**config.mk**
```make
export PLATFORM = asap7
export DESIGN_NAME = time_unit_cnt
export DESIGN_NICKNAME = d
export VERILOG_FILES = /design/src/rtl/time_unit_cnt.sv
export SDC_FILE = /design/constraint.sdc
export NUM_CORES = 1
export LEC_CHECK = 0
export CAP_MARGIN = 5
export CORE_MARGIN = 1
export CORE_UTILIZATION = 65
export CORNER = TC
export DETAILED_ROUTE_END_ITERATION = 8
export DONT_BUFFER_PORTS = 1
export GPL_ROUTABILITY_DRIVEN = 0
export GPL_TIMING_DRIVEN = 0
export PLACE_DENSITY = 0.83
export SETUP_SLACK_MARGIN = 20.0
export SYNTH_ARGS = -nofsm -noshare
export SYNTH_HDL_FRONTEND = slang
export SYNTH_SLANG_ARGS = --single-unit
```
**constraint.sdc**
```tcl
# times in ps, capacitances in fF
create_clock -name inclk -period 435 [get_ports inclk]
set_input_delay 65.25 -clock inclk [delete_from_list [all_inputs] [get_ports inclk]]
set_output_delay 65.25 -clock inclk [all_outputs]
set_load 2 [all_outputs]
```
**src/rtl/time_unit_cnt.sv**
```systemverilog
// Cascadable modulo-MOD up/down counter for one digital-clock stage.
// Provides a same-cycle carry, two-digit BCD, and an optional 12-hour AM/PM view.
module time_unit_cnt #(
  parameter int unsigned MOD       = 24,
  parameter int unsigned W         = 7,
  parameter int unsigned HOUR_MODE = 0
) (
  input  logic         inclk,
  input  logic         rst,
  input  logic         en,
  input  logic         up,
  input  logic         load,
  input  logic [W-1:0] load_val,
  input  logic         mode12,
  output logic [W-1:0] cnt_out,
  output logic         carry,
  output logic         load_err,
  output logic [3:0]   bcd_tens,
  output logic [3:0]   bcd_ones,
  output logic         pm
);

  localparam logic [W-1:0] CNT_MAX = W'(MOD - 1);
  localparam logic [W:0]   MOD_EXT = (W+1)'(MOD);

  logic [W-1:0] r_cnt;
  logic         r_load_err;

  logic         w_load_ok;
  logic         w_at_max;
  logic         w_at_min;
  logic [W-1:0] w_inc;
  logic [W-1:0] w_dec;

  assign w_load_ok = ({1'b0, load_val} < MOD_EXT);
  assign w_at_max  = (r_cnt == CNT_MAX);
  assign w_at_min  = (r_cnt == '0);
  assign w_inc     = w_at_max ? '0 : r_cnt + W'(1);
  assign w_dec     = w_at_min ? CNT_MAX : r_cnt - W'(1);

  // NOTE: state registers use non-blocking (<=) so every flop samples pre-edge values.
  always_ff @(posedge inclk or negedge rst) begin
    if (!rst) begin
      r_cnt      <= '0;
      r_load_err <= 1'b0;
    end else begin
      r_load_err <= 1'b0;
      if (load) begin
        if (w_load_ok) r_cnt <= load_val;
        else           r_load_err <= 1'b1;
      end else if (en) begin
        r_cnt <= up ? w_inc : w_dec;
      end
    end
  end

  assign cnt_out  = r_cnt;
  assign load_err = r_load_err;
  // Carry looks at en so a whole chain wraps on the same edge.
  assign carry    = en & ~load & (up ? w_at_max : w_at_min);

  // Display value; the count never exceeds 99, so 7 bits hold it.
  logic [6:0] w_cnt7;
  logic [6:0] w_disp;
  logic       w_pm;

  assign w_cnt7 = 7'(r_cnt);

  // NOTE: every always_comb output gets a default first so no latch is inferred.
  always_comb begin
    w_disp = w_cnt7;
    w_pm   = 1'b0;
    if ((HOUR_MODE != 0) && mode12) begin
      w_pm = (w_cnt7 >= 7'd12);
      if (w_cnt7 == 7'd0)       w_disp = 7'd12;
      else if (w_cnt7 > 7'd12)  w_disp = w_cnt7 - 7'd12;
    end
  end

  assign pm = w_pm;

  // Fixed-depth subtract-10 ladder: nine steps cover 0..99.
  logic [6:0] w_rem;
  logic [3:0] w_tens;

  always_comb begin
    w_rem  = w_disp;
    w_tens = 4'd0;
    for (int k = 0; k < 9; k++) begin
      if (w_rem >= 7'd10) begin
        w_rem  = w_rem - 7'd10;
        w_tens = w_tens + 4'd1;
      end
    end
  end

  assign bcd_tens = w_tens;
  assign bcd_ones = 4'(w_rem);

endmodule

```
# ---- Word level (Yosys, flattened, before mapping)
# Cells that the tools add are included.
dict set report totals {
  ff_bits 8
  input_bits 13
  output_inout_bits 18
}
dict set report classes {
  n_reduce_logical 3
  n_mux 27
  eq_ne 2
  n_lt_le_gt_ge 10
  add_sub_neg 19
  bitwise_logic 3
}
# op n
set op_table {}
lappend op_table {{2-to-1 mux 7 bit} 14}
lappend op_table {{greater-or-equal comparator 7 x 4 -> 1 bit (second input constant)} 9}
lappend op_table {{subtractor 7 x 4 -> 7 bit (second input constant)} 8}
lappend op_table {{2-to-1 mux 4 bit} 9}
lappend op_table {{adder 4 x 1 -> 4 bit (second input constant)} 8}
lappend op_table {{adder 7 x 1 -> 7 bit (second input constant)} 1}
lappend op_table {{== test 7 x 5 -> 1 bit (second input constant)} 1}
lappend op_table {{zero test 7 bit} 1}
lappend op_table {{less-than comparator 7 x 5 -> 1 bit (second input constant)} 1}
lappend op_table {{subtractor 7 x 1 -> 7 bit (second input constant)} 1}
lappend op_table {{2-to-1 mux 1 bit} 4}
lappend op_table {{subtractor 4 bit (second input constant)} 1}
lappend op_table {{bitwise AND 1 bit} 2}
lappend op_table {{inequality test 2 x 1 -> 1 bit (second input constant)} 1}
lappend op_table {{AND reduction 2 bit} 1}
lappend op_table {{nonzero test 2 bit} 1}
lappend op_table {{inverter 1 bit} 1}

# ---- Depth between registers and ports, before layout
# Gate-level depths: netlist (run 1).
dict set report logic_depth {
  depth_word 18
  depth_mapped 7
}

# ---- Worst setup path after synthesis (run 1)
# Ideal clock, no wire load.
dict set report synth_timing {
  path_type {flip-flop to output port}
  from {reg r_cnt[3], in the netlist cnt_out[3]}
  to {out bcd_ones[2]}
  arrival_time_ps 233.8
  path_stages_with_launch 6
  n_path_buf 1
  setup_slack_ps 136.0
  path_cell_list {DFFASRHQNx1 > BUFx2 > OA211x2 > OA21x2 > OR4x1 > OA21x2}
}
dict set report synth_between {
  elab_chain_cells 18
  word_cells_on_any_way 27
  cone_classes {add/sub: 9; order compare: 9; mux: 9}
}
# item line
set synth_lines {}
lappend synth_lines {{from (decl)} 26} ;# logic [W-1:0] r_cnt;
lappend synth_lines {{from (signal assigned)} 49} ;# if (w_load_ok) r_cnt <= load_val;
lappend synth_lines {{from (signal assigned)} 52} ;# r_cnt <= up ? w_inc : w_dec;
lappend synth_lines {{subtractor 7 x 4 -> 7 bit or greater-or-equal comparator 7 x 4 -> 1 bit (tied branches)} {91, 90}}
lappend synth_lines {{2-to-1 mux 7 bit *} 90} ;# if (w_rem >= 7'd10) begin
lappend synth_lines {{subtractor 7 x 4 -> 7 bit or greater-or-equal comparator 7 x 4 -> 1 bit (tied branches)} {91, 90}}
lappend synth_lines {{2-to-1 mux 7 bit *} 90}
lappend synth_lines {{subtractor 7 x 4 -> 7 bit or greater-or-equal comparator 7 x 4 -> 1 bit (tied branches)} {91, 90}}
lappend synth_lines {{2-to-1 mux 7 bit *} 90}
lappend synth_lines {{subtractor 7 x 4 -> 7 bit or greater-or-equal comparator 7 x 4 -> 1 bit (tied branches)} {91, 90}}
lappend synth_lines {{2-to-1 mux 7 bit *} 90}
lappend synth_lines {{[2 not listed]} -}
lappend synth_lines {{subtractor 7 x 4 -> 7 bit or greater-or-equal comparator 7 x 4 -> 1 bit (tied branches)} {91, 90}}
lappend synth_lines {{2-to-1 mux 7 bit *} 90}
lappend synth_lines {{subtractor 7 x 4 -> 7 bit or greater-or-equal comparator 7 x 4 -> 1 bit (tied branches)} {91, 90}}
lappend synth_lines {{2-to-1 mux 7 bit *} 90}
lappend synth_lines {{subtractor 7 x 4 -> 7 bit or greater-or-equal comparator 7 x 4 -> 1 bit (tied branches)} {91, 90}}
lappend synth_lines {{2-to-1 mux 7 bit *} 90}
lappend synth_lines {{greater-or-equal comparator 7 x 4 -> 1 bit or subtractor 4 bit (tied branches)} {90, 91}}
lappend synth_lines {{2-to-1 mux 4 bit *} 90}
lappend synth_lines {{to (decl)} 19} ;# output logic [3:0] bcd_ones,
# Every way passes the cells marked *; elsewhere a longest branch is shown, timed or not.

# ---- Worst setup path in the final report (run 1)
# Ends and elaborated chain as after synthesis.

==> results of run 1 <==
==> path summary, 6_finish.rpt <==
kind,startpoint,end,slack (ps),cells past startpoint
worst min-delay path,rst,cnt_out[3],3,0
worst min register to register,cnt_out[6],cnt_out[6],115,3
worst max-delay path,cnt_out[3],bcd_ones[2],79,5
worst max register to register,cnt_out[2],cnt_out[6],163,6
max in group asynchronous,rst,load_err,419,0
min in group inclk,en,cnt_out[5],36,2
==> worst register-to-register path: stages, from the launching register on <==
cell	delay (ps)
DFFASRHQNx1	70
BUFx6f	31
OR3x1	40
OR4x1	41
OR3x1	29
AO221x1	32
OAI21x1	10
==> power groups by stage <==
stage          logic (mW)  clock network (mW)  registers, mW
2_1_floorplan       0.140                   0         0.0293
5_1_grt             0.161              0.0147         0.0302
6_report            0.155              0.0136         0.0299
4_1_cts             0.155              0.0138         0.0298
3_5_place_dp        0.154                   0         0.0302
3_3_place_gp        0.153                   0         0.0300
==> sequential cells by signal, summed over array words and instances (netlist names) <==
register and count:
load_err 1, cnt_out 7
==> cell families (layout without fill, tap and decap cells) <==
| logic type | Yosys count | after routing | share of synthesized area, % |
|---|---|---|---|
| xor+xnor | 4 | 4 | 3.36 |
| simple gates | 66 | 66 | 31.5 |
| compound gates | 63 | 63 | 36.0 |
| other cells | 2 | 9 | 0.458 |
| flops | 8 | 8 | 15.9 |
| fa+ha+maj | 1 | 1 | 0.687 |
| buf+inv | 32 | 35 | 12.1 |
==> cell usage in the layout (no fill, tap or decap), drive strengths merged <==
cell type / count
AND3: 16
AO21: 24
XOR2: 1
OAI21: 4
AOI22: 1
AND5: 3
AO221: 5
AOI21: 6
MAJ: 1
AND2: 5
DFFASRHQN: 8
NOR3: 1
AND4: 4
XNOR2: 3
OR4: 2
AO32: 3
NOR2: 7
BUF: 23
AO211: 1
OA21: 10
OA211: 6
OR3: 12
TIEHI: 8
OAI22: 3
INV: 12
OR2: 2
NAND2: 14
TIELO: 1
==> final cells by class <==
| class | instances | area (sq um) | area share (%) |
|---|---|---|---|
| Clock buffer | 3 | 0.219 | 1.05 |
| Tap cell | 38 | 1.11 | 5.34 |
| Sequential cell | 8 | 3.03 | 14.6 |
| Buffer | 20 | 1.74 | 8.37 |
| Multi-Input combinational cell | 134 | 13.7 | 66.0 |
| Inverter | 12 | 0.569 | 2.74 |
| Tie cell | 9 | 0.394 | 1.90 |
==> metrics by stage <==
| stage | setup slack (ps) | instance area [sq um] | hold slack, ps | instances |
|---|---|---|---|---|
| after global routing | 72.7 | 20.7 | 0.554 | 224 |
| after CTS | 81.0 | 20.7 | 2.85 | 224 |
| after global placement | 124 | 20.5 | 44.2 | 221 |
| final | 79.3 | 20.7 | 3.12 | 224 |
| after floorplan | 136 | 19.4 | 44.1 | 183 |
| after detailed placement | 124 | 20.5 | 44.2 | 221 |
==> routing by layer <==
layer | part of all wire [%] | track usage [%] | vias up
M4 | 18 | 2.10 | 21
M3 | 48 | 18.1 | 194
M6 | 0 | 0 | 0
M5 | 4.4 | 2.81 | 0
M2 | 30 | 22.1 | 856
M1 | - | - | 646
M7 | 0 | 0 | -
==> reports/metrics.cfg, run 1 <==
[status]
status=finished clean

[pwr]
cellPowerDensity_nw_per_um2=9590
switching_share_pct=49.3
total_power_uw=199
p_int_uw=101
power.switching_uw=98.0
pwr-share-comb_pct=78.1
p_clk_share_pct=6.9
p_leak_nw=15.6
ir_drop_mv=5.74
p_seq_share_pct=15.0

[grt]
grt_overflow_total=0
grt_usage_pct=9.30
first_global_vias=1528
grt_max_degree=11
grt_pass1_wl_um=703

[placed_design]
io_buffers=0
place_hpwl_um=334

[detailed_routing]
totalWireLength_um=433
wl_m3_um=209
dr_wl_m4_um=76
drt_iter0_drc=54
first_pass_iters=4
num_vias=1717
ant_nets=0
wl_m2_um=128
vias_per_cell=7.67
routedWlPerCell_um=1.93
drc=0

[clock_tree]
cts-root-buf=BUFx2
clk_latency_ps=36
numCtsBuffers=3
cts_tree=built
clk_pin_slew_ps=15
clock-sinks=8
htreeDepth=1
holdBufCountCts=0
postCtsSetupRepairBufs=0
post_cts_resize_count=0
ctsLongestPathBuffers=2

[timing]
max_freq_mhz=2810
hold_viol_final=0
min_period_over_period_pct=81.8
fin_tns_setup_ps=0
finalCriticalPeriod_ps=356
relSlewSlack_pct=74.0
maxSlewViolCount=0
setup_viol=0
tightestPinTransition_ps=83.3
fin_skew_ps=2.03
rsz0062_at_grt=no

[logic_synthesis]
synth_most_common_cell=AO21x1
synth-seq-area-share_pct=15.9
avgSynthCellArea_sq_um=0.109
mappedNetlistArea_sq_um=19.1
synthTopCellsByArea=DFFASRHQNx1 (16%), AO21x1 (11%), AND3x1 (7.3%)
synth_warnings=1
synth_top_cell_by_area=DFFASRHQNx1
ys_ff_latch=8
ys_async_sr_fraction_pct=100
synth_cell_types=32
ys_top_cells_by_count=AO21x1 (24), AND3x1 (16), NAND2x1 (14)
synth_top_area_share_pct=15.9
netlist_instances=176
synthFlopType=DFFASRHQNx1

[critical_path]
worst-path-buf-inv=1
cp_max_fo=10
crit_type=flop to output port
critical_path_required_ps=370
cp_slowest_cell=DFFASRHQNx1
path_common_cell=OA21x2
cpPeakStageDelay_ps=82
crit_family=compound AO/OA/AOI/OAI gates
endpoint_kind=output port
cp-start-kind=flop
arrival_ps=290
cp_cell_sequence=BUFx2 -> OA211x2 -> OA21x2 -> OR4x1 -> OA21x2

[floorplan]
die_width_um=7.42
die_h_um=7.42
num_rows=19
pin_count=31
core_area_sq_um=27.4
dieArea_sq_um=55.1
floorplan.initialDensity_pct=69.6

[cells_and_area]
fin_nets=201
final_core_util_pct=75.6
n_antenna_cell=0
fillCellCount=181
drive_gt1_share_pct=29.6
syn_to_final_growth_pct=8.55

[run]
maxCapViolations=0

[worst_hold_path]
hold_path.class=input port to asynchronous set/reset pin

No activity file was read; power rests on OpenSTA's default activity.
==> run 2, diff against run 1 <==
- CORE_UTILIZATION: 65 -> 63
- PLACE_DENSITY: 0.83 -> 0.8
- clock period: 435 -> 330 ps (I/O delays scaled with it)
==> run 2 against run 1 <==
Sequential cell count did not move. Combinational power rose by 59%. Count of clock-buffer cells in the layout is the same. Non-clock buffer count up 17. First-iteration DRC count fell by 13%. Sequential power rose by 32%. Critical path depth rose by 1. Die area is 2.3% higher. Utilization is 3.2 points higher. Clock power up 35%. Critical path type unchanged. Largest power group unchanged.
==> reports/metrics.cfg, run 2 (synthesized netlist as in run 1, its figures left out) <==
[pwr]
power.switching_uw=144  ; was 98.0 uW
p_leak_nw=19.7  ; was 15.6 nW
pwr-share-comb_pct=81.0  ; was 78.1%
p_int_uw=160  ; was 101 uW
cellPowerDensity_nw_per_um2=13100  ; was 9590 nW/um^2
p_seq_share_pct=13.0  ; was 15.0%
switching_share_pct=47.3  ; was 49.3%
p_clk_share_pct=6.0  ; was 6.9%
ir_drop_mv=7.08  ; was 5.74 mV

[detailed_routing]
first_pass_iters=4  ; unchanged
routedWlPerCell_um=2.10  ; was 1.93 um
ant_nets=0  ; unchanged
totalWireLength_um=510  ; was 433 um
num_vias=1862  ; was 1717
drc=0  ; unchanged
drt_iter0_drc=47  ; was 54
vias_per_cell=7.66  ; was 7.67

[timing]
tightestPinTransition_ps=56.7  ; was 83.3 ps
rsz0062_at_grt=yes  ; was no
postLayoutSetupSlackWorst_ps=1.90  ; was 79.3 ps
finalCriticalPeriod_ps=328
min_period_over_period_pct=99.4
fin_skew_ps=1.31  ; was 2.03 ps
setup_viol=0  ; unchanged
max_freq_mhz=3050
relSlewSlack_pct=82.3  ; was 74.0%
maxSlewViolCount=0  ; unchanged
finalHoldWorstSlack_ps=7.86  ; was 3.12 ps
hold_viol_final=0  ; unchanged

[critical_path]
critical_path_required_ps=281  ; was 370 ps
cp_slowest_cell=DFFASRHQNx1  ; unchanged
crit_family=compound AO/OA/AOI/OAI gates  ; unchanged
arrival_ps=279  ; was 290 ps
cp_max_fo=5  ; was 10
crit_type=flop to output port  ; unchanged
endpoint_kind=output port  ; unchanged
cp_cell_sequence=BUFx6f -> OA21x2 -> OA21x2 -> OA21x2 -> OR4x1 -> OA21x2  ; was BUFx2 -> OA211x2 -> OA21x2 -> OR4x1 -> OA21x2
worst-path-buf-inv=1  ; unchanged
r2r_cells=8  ; was 6
path_common_cell=OA21x2  ; unchanged
rr_startpoint=cnt_out[1]  ; was cnt_out[2]
worstReg2RegEnd=cnt_out[4]  ; was cnt_out[6]
cpPeakStageDelay_ps=79  ; was 82 ps
r2r_slack_ps=44  ; was 163 ps
cp-start-kind=flop  ; unchanged

[cells_and_area]
stdcell_count=243  ; was 224
n_antenna_cell=0  ; unchanged
layout_commonest_cell=AO21x1  ; unchanged
final_cell_mix=AO21x1 (24), BUFx3 (21), AND3x1 (14), NAND2x1 (12), OR3x1 (12)  ; was AO21x1 (24), AND3x1 (16), BUFx2 (14), NAND2x1 (14), OR3x1 (12)
drive_gt1_share_pct=39.4  ; was 29.6%
final_core_util_pct=78.8  ; was 75.6%
syn_to_final_growth_pct=21.5  ; was 8.55%
fillCellCount=148  ; was 181
largest_reg_flops=7  ; unchanged
fin_nets=218  ; was 201

[floorplan]
dieArea_sq_um=56.3  ; was 55.1 sq um
die_h_um=7.51  ; was 7.42 um
core_area_sq_um=29.5  ; was 27.4 sq um
floorplan.initialDensity_pct=64.9  ; was 69.6%
pin_count=31  ; unchanged
num_rows=20  ; was 19
die_width_um=7.51  ; was 7.42 um

[grt]
grt_usage_pct=10.1  ; was 9.30%
grt_overflow_total=0  ; unchanged
grt_max_degree=11  ; unchanged
grt_pass1_wl_um=769  ; was 703 um
first_global_vias=1622  ; was 1528

[placed_design]
place_hpwl_um=340  ; was 334 um
place_ws_ps=34.4  ; was 124 ps
dp_cells=223  ; was 221
io_buffers=0  ; unchanged

[status]
status=finished clean  ; unchanged

[clock_tree]
clock-sinks=8  ; unchanged
numCtsBuffers=3  ; unchanged
cts_tree=built  ; unchanged
clk_pin_slew_ps=15  ; about the same
cts-root-buf=BUFx2  ; unchanged
clk_latency_ps=37  ; was 36 ps
ctsLongestPathBuffers=2  ; unchanged
htreeDepth=1  ; unchanged

[worst_hold_path]
hold_path.class=input port to asynchronous set/reset pin  ; unchanged

[run]
maxCapViolations=0  ; unchanged

run 2: cell types whose count changed in the layout (fill, tap and decap cells not counted), moves of 2 or more:
cell	previous run	this run
INVx1	9	6
BUFx6f	2	10
INVx3	0	2
AND3x1	16	14
NAND2x2	0	2
NAND2x1	14	12
BUFx2	14	9
BUFx3	6	21
run 2: power by group through the flow:
| stage | combinational [mW] | clock (mW) | sequential [mW] |
|---|---|---|---|
| floorplan | 0.184 | 0 | 0.0387 |
| global placement | 0.202 | 0 | 0.0398 |
| detailed placement | 0.204 | 0 | 0.0397 |
| CTS | 0.229 | 0.0183 | 0.0391 |
| global route | 0.254 | 0.0194 | 0.0399 |
| finish | 0.246 | 0.0184 | 0.0396 |
run 2: per-stage QoR:
stage	setup TNS, ps	area, sq um	power [mW]
global placement	0	20.6	0.242
CTS	0	22.3	0.287
detailed placement	0	20.6	0.244
finish	0	23.2	0.304
floorplan	0	19.4	0.223
global route	-3.84	23.2	0.313
run 2: what timing repair did:
item | in CTS | in global routing
gates resized for setup | 17 | 15
pin swaps | 2 | 4
hold buffers | 1 | 0
hold endpoints to repair | 8 | 0
setup endpoints to repair | 6 | 5
setup buffers | 9 | 4
gates cloned | 2 | 1
run 2: worst max-delay path by stage:
| stage | endpoint | slack, ps | depth (start not counted) | startpoint |
|---|---|---|---|---|
| after floorplan | bcd_ones[2] | 47 | 5 | cnt_out[3] |
| after global placement | bcd_ones[2] | 35 | 5 | cnt_out[3] |
| after detailed placement | bcd_ones[2] | 34 | 5 | cnt_out[3] |
| after CTS | bcd_ones[2] | 6 | 6 | cnt_out[5] |
| after global routing | bcd_ones[2] | -4 | 6 | cnt_out[5] |
| final | bcd_ones[2] | 2 | 6 | cnt_out[5] |
run 2: final cells by class:
cell class,count,area (sq um),share of cell area [%]
Multi-Input combinational cell,134,14.0,60.2
Buffer,20,2.16,9.30
Timing Repair Buffer,17,1.57,6.78
Tie cell,9,0.394,1.70
Tap cell,40,1.17,5.03
Inverter,12,0.685,2.95
Clock buffer,3,0.219,0.942
Sequential cell,8,3.03,13.1
run 2: layer usage:
layer  global-route usage, %  part of all wire (%)  vias up  wire length [um]
M7                         0                     0        -                 0
M6                         0                     0        0                 0
M4                      3.70                    16       22                83
M5                      2.81                   3.7        0                19
M3                      19.9                    50      199               254
M2                      22.8                    30      961               153
M1                         -                     -      680                 -
run 2: worst reg2reg max path: stages (launching register included):
cell         delay, ps
DFFASRHQNx1         75
BUFx3               29
AND4x1              32
BUFx3               20
BUFx3               16
XNOR2x2             34
AO21x1              20
AO21x1              22
OA211x2             35
==> run 3, diff against run 2 <==
- CORE_UTILIZATION: 63 -> 65
- CTS_BUF_LIST: not set -> BUFx4_ASAP7_75t_R BUFx8_ASAP7_75t_R
- PLACE_DENSITY: 0.8 -> 0.83
==> run 3 against run 2 <==
Combinational power shrank 5%. First-iteration DRC count up 53%. Routed wire length is 5.9% lower. Worst setup slack got worse by 1.7 ps. Sequential cell count is the same. Critical path type unchanged.
==> reports/metrics.cfg, run 3 (synthesized netlist as in run 1, its figures left out) <==
[cells_and_area]
syn_to_final_growth_pct=18.5  ; was 21.5%
n_antenna_cell=0  ; unchanged
final_area_sq_um=22.6  ; was 23.2 sq um
drive_gt1_share_pct=37.3  ; was 39.4%
fillCellCount=146  ; was 148
final_cell_mix=AO21x1 (24), AND3x1 (15), BUFx3 (14), NAND2x1 (13), OR3x1 (12)  ; was AO21x1 (24), BUFx3 (21), AND3x1 (14), NAND2x1 (12), OR3x1 (12)
layout_commonest_cell=AO21x1  ; unchanged
fin_nets=216  ; was 218
largest_reg_flops=7  ; unchanged

[grt]
grt_overflow_total=0  ; unchanged
grt_usage_pct=10.1  ; about the same
grt_max_degree=11  ; unchanged
first_global_vias=1570  ; was 1622
grt_pass1_wl_um=749  ; was 769 um

[detailed_routing]
drt_iter0_drc=72  ; was 47
num_vias=1851  ; was 1862
top_layer=M5  ; unchanged
totalWireLength_um=480  ; was 510 um
ant_nets=0  ; unchanged
first_pass_iters=4  ; unchanged
routedWlPerCell_um=2.01  ; was 2.10 um
wl_m2_um=138  ; was 153 um
wl_m3_um=229  ; was 254 um
dr_wl_m4_um=90  ; was 83 um
vias_per_cell=7.74  ; was 7.66
drc=0  ; unchanged

[floorplan]
pin_count=31  ; unchanged
die_h_um=7.42  ; was 7.51 um
die_width_um=7.42  ; was 7.51 um
core_area_sq_um=27.4  ; was 29.5 sq um
floorplan.initialDensity_pct=69.6  ; was 64.9%
dieArea_sq_um=55.1  ; was 56.3 sq um
num_rows=19  ; was 20

[placed_design]
postPlaceCellArea_sq_um=20.5  ; was 20.6 sq um
place_hpwl_um=334  ; was 340 um
place_ws_ps=34.3  ; was 34.4 ps
io_buffers=0  ; unchanged

[critical_path]
endpoint_kind=output port  ; unchanged
arrival_ps=280  ; was 279 ps
cp-start-kind=flop  ; unchanged
cp_max_fo=9  ; was 5
crit_type=flop to output port  ; unchanged
critical_path_required_ps=281  ; about the same

[pwr]
power.switching_uw=138  ; was 144 uW
switching_share_pct=46.4  ; was 47.3%
p_int_uw=160  ; about the same
p_seq_share_pct=12.9  ; was 13.0%
p_leak_nw=18.8  ; was 19.7 nW
total_power_uw=298  ; was 304 uW
pwr-share-comb_pct=78.6  ; was 81.0%
cellPowerDensity_nw_per_um2=13200  ; was 13100 nW/um^2
ir_drop_mv=7.97  ; was 7.08 mV
p_clk_share_pct=8.5  ; was 6.0%

[clock_tree]
numCtsBuffers=3  ; unchanged
ctsLongestPathBuffers=2  ; unchanged
htreeDepth=1  ; unchanged
cts-root-buf=BUFx4  ; was BUFx2
clock-sinks=8  ; unchanged
clk_latency_ps=46  ; was 37 ps
clk_pin_slew_ps=13  ; was 15 ps
cts_tree=built  ; unchanged

[timing]
fin_skew_ps=1.35  ; was 1.31 ps
maxSlewViolCount=0  ; unchanged
relSlewSlack_pct=82.6  ; was 82.3%
finalCriticalPeriod_ps=330  ; was 328 ps
hold_viol_final=0  ; unchanged
max_freq_mhz=3030  ; was 3050 MHz
tightestPinTransition_ps=55.6  ; was 56.7 ps
rsz0062_at_grt=yes  ; unchanged
min_period_over_period_pct=99.9  ; was 99.4%
setup_viol=0  ; unchanged
postLayoutSetupSlackWorst_ps=0.190  ; was 1.90 ps

[worst_hold_path]
hold_path.class=input port to flop  ; was input port to asynchronous set/reset pin

[run]
maxCapViolations=0  ; unchanged

[status]
status=finished clean  ; unchanged

==> run 3: worst paths after layout <==
path                            startpoint  slack [ps]          end  cells after the start
worst max register to register  cnt_out[1]          59   cnt_out[6]                      6
worst min-delay path                    en          12   cnt_out[5]                      2
worst max-delay path            cnt_out[1]         0.2  bcd_ones[2]                      6
worst min register to register  cnt_out[2]         115   cnt_out[2]                      3
min in group asynchronous              rst          17   cnt_out[4]                      2
max in group asynchronous              rst         301   cnt_out[6]                      2
==> run 3: through the flow <==
stage                     TNS [ps]  hold slack (ps)  util, %  instances
after CTS                        0            0.571     81.4        237
after floorplan                  0             28.3        -        183
final                            0             12.0     82.6        239
after global routing         -11.2             12.3     82.6        239
after global placement           0             28.5     74.8        221
after detailed placement         0             28.4     74.8        221
==> run 3: area by class of cell <==
| cell class | count | area, sq um | area share (%) |
|---|---|---|---|
| inverter | 12 | 0.627 | 2.77 |
| tap | 38 | 1.11 | 4.89 |
| multi-input combinational | 134 | 13.7 | 60.7 |
| buffer | 20 | 2.04 | 9.01 |
| clock buffer | 3 | 0.306 | 1.35 |
| sequential | 8 | 3.03 | 13.4 |
| tie | 9 | 0.394 | 1.74 |
| timing repair buffer | 15 | 1.39 | 6.12 |
==> run 3: what timing repair did <==
item	CTS	global route
endpoints found under the hold margin	8	1
endpoints found under the setup margin	6	5
cloned	1	0
setup buffers	11	1
hold buffers	1	1
resized for setup	13	3
pin swaps	2	2
==> run 3: layer usage <==
layer,up-vias,global-route usage (%)
M7,-,0
M6,0,0
M5,0,2.51
M4,25,2.54
M3,238,19.3
M2,912,24.5
M1,676,-
==> run 3: critical path: stages, from the launching register on <==
cell	delay [ps]
DFFASRHQNx1	72
BUFx6f	32
OA21x2	26
OA21x2	23
OA21x2	23
OR4x1	36
OA21x2	22
==> run 3: power groups by stage <==
stage / sequential (mW) / combinational (mW) / clock [mW]
finish: 0.0386 / 0.234 / 0.0253
global route: 0.0391 / 0.242 / 0.0268
CTS: 0.0383 / 0.228 / 0.0252
detailed placement: 0.0398 / 0.203 / 0
global placement: 0.0396 / 0.202 / 0
floorplan: 0.0387 / 0.184 / 0
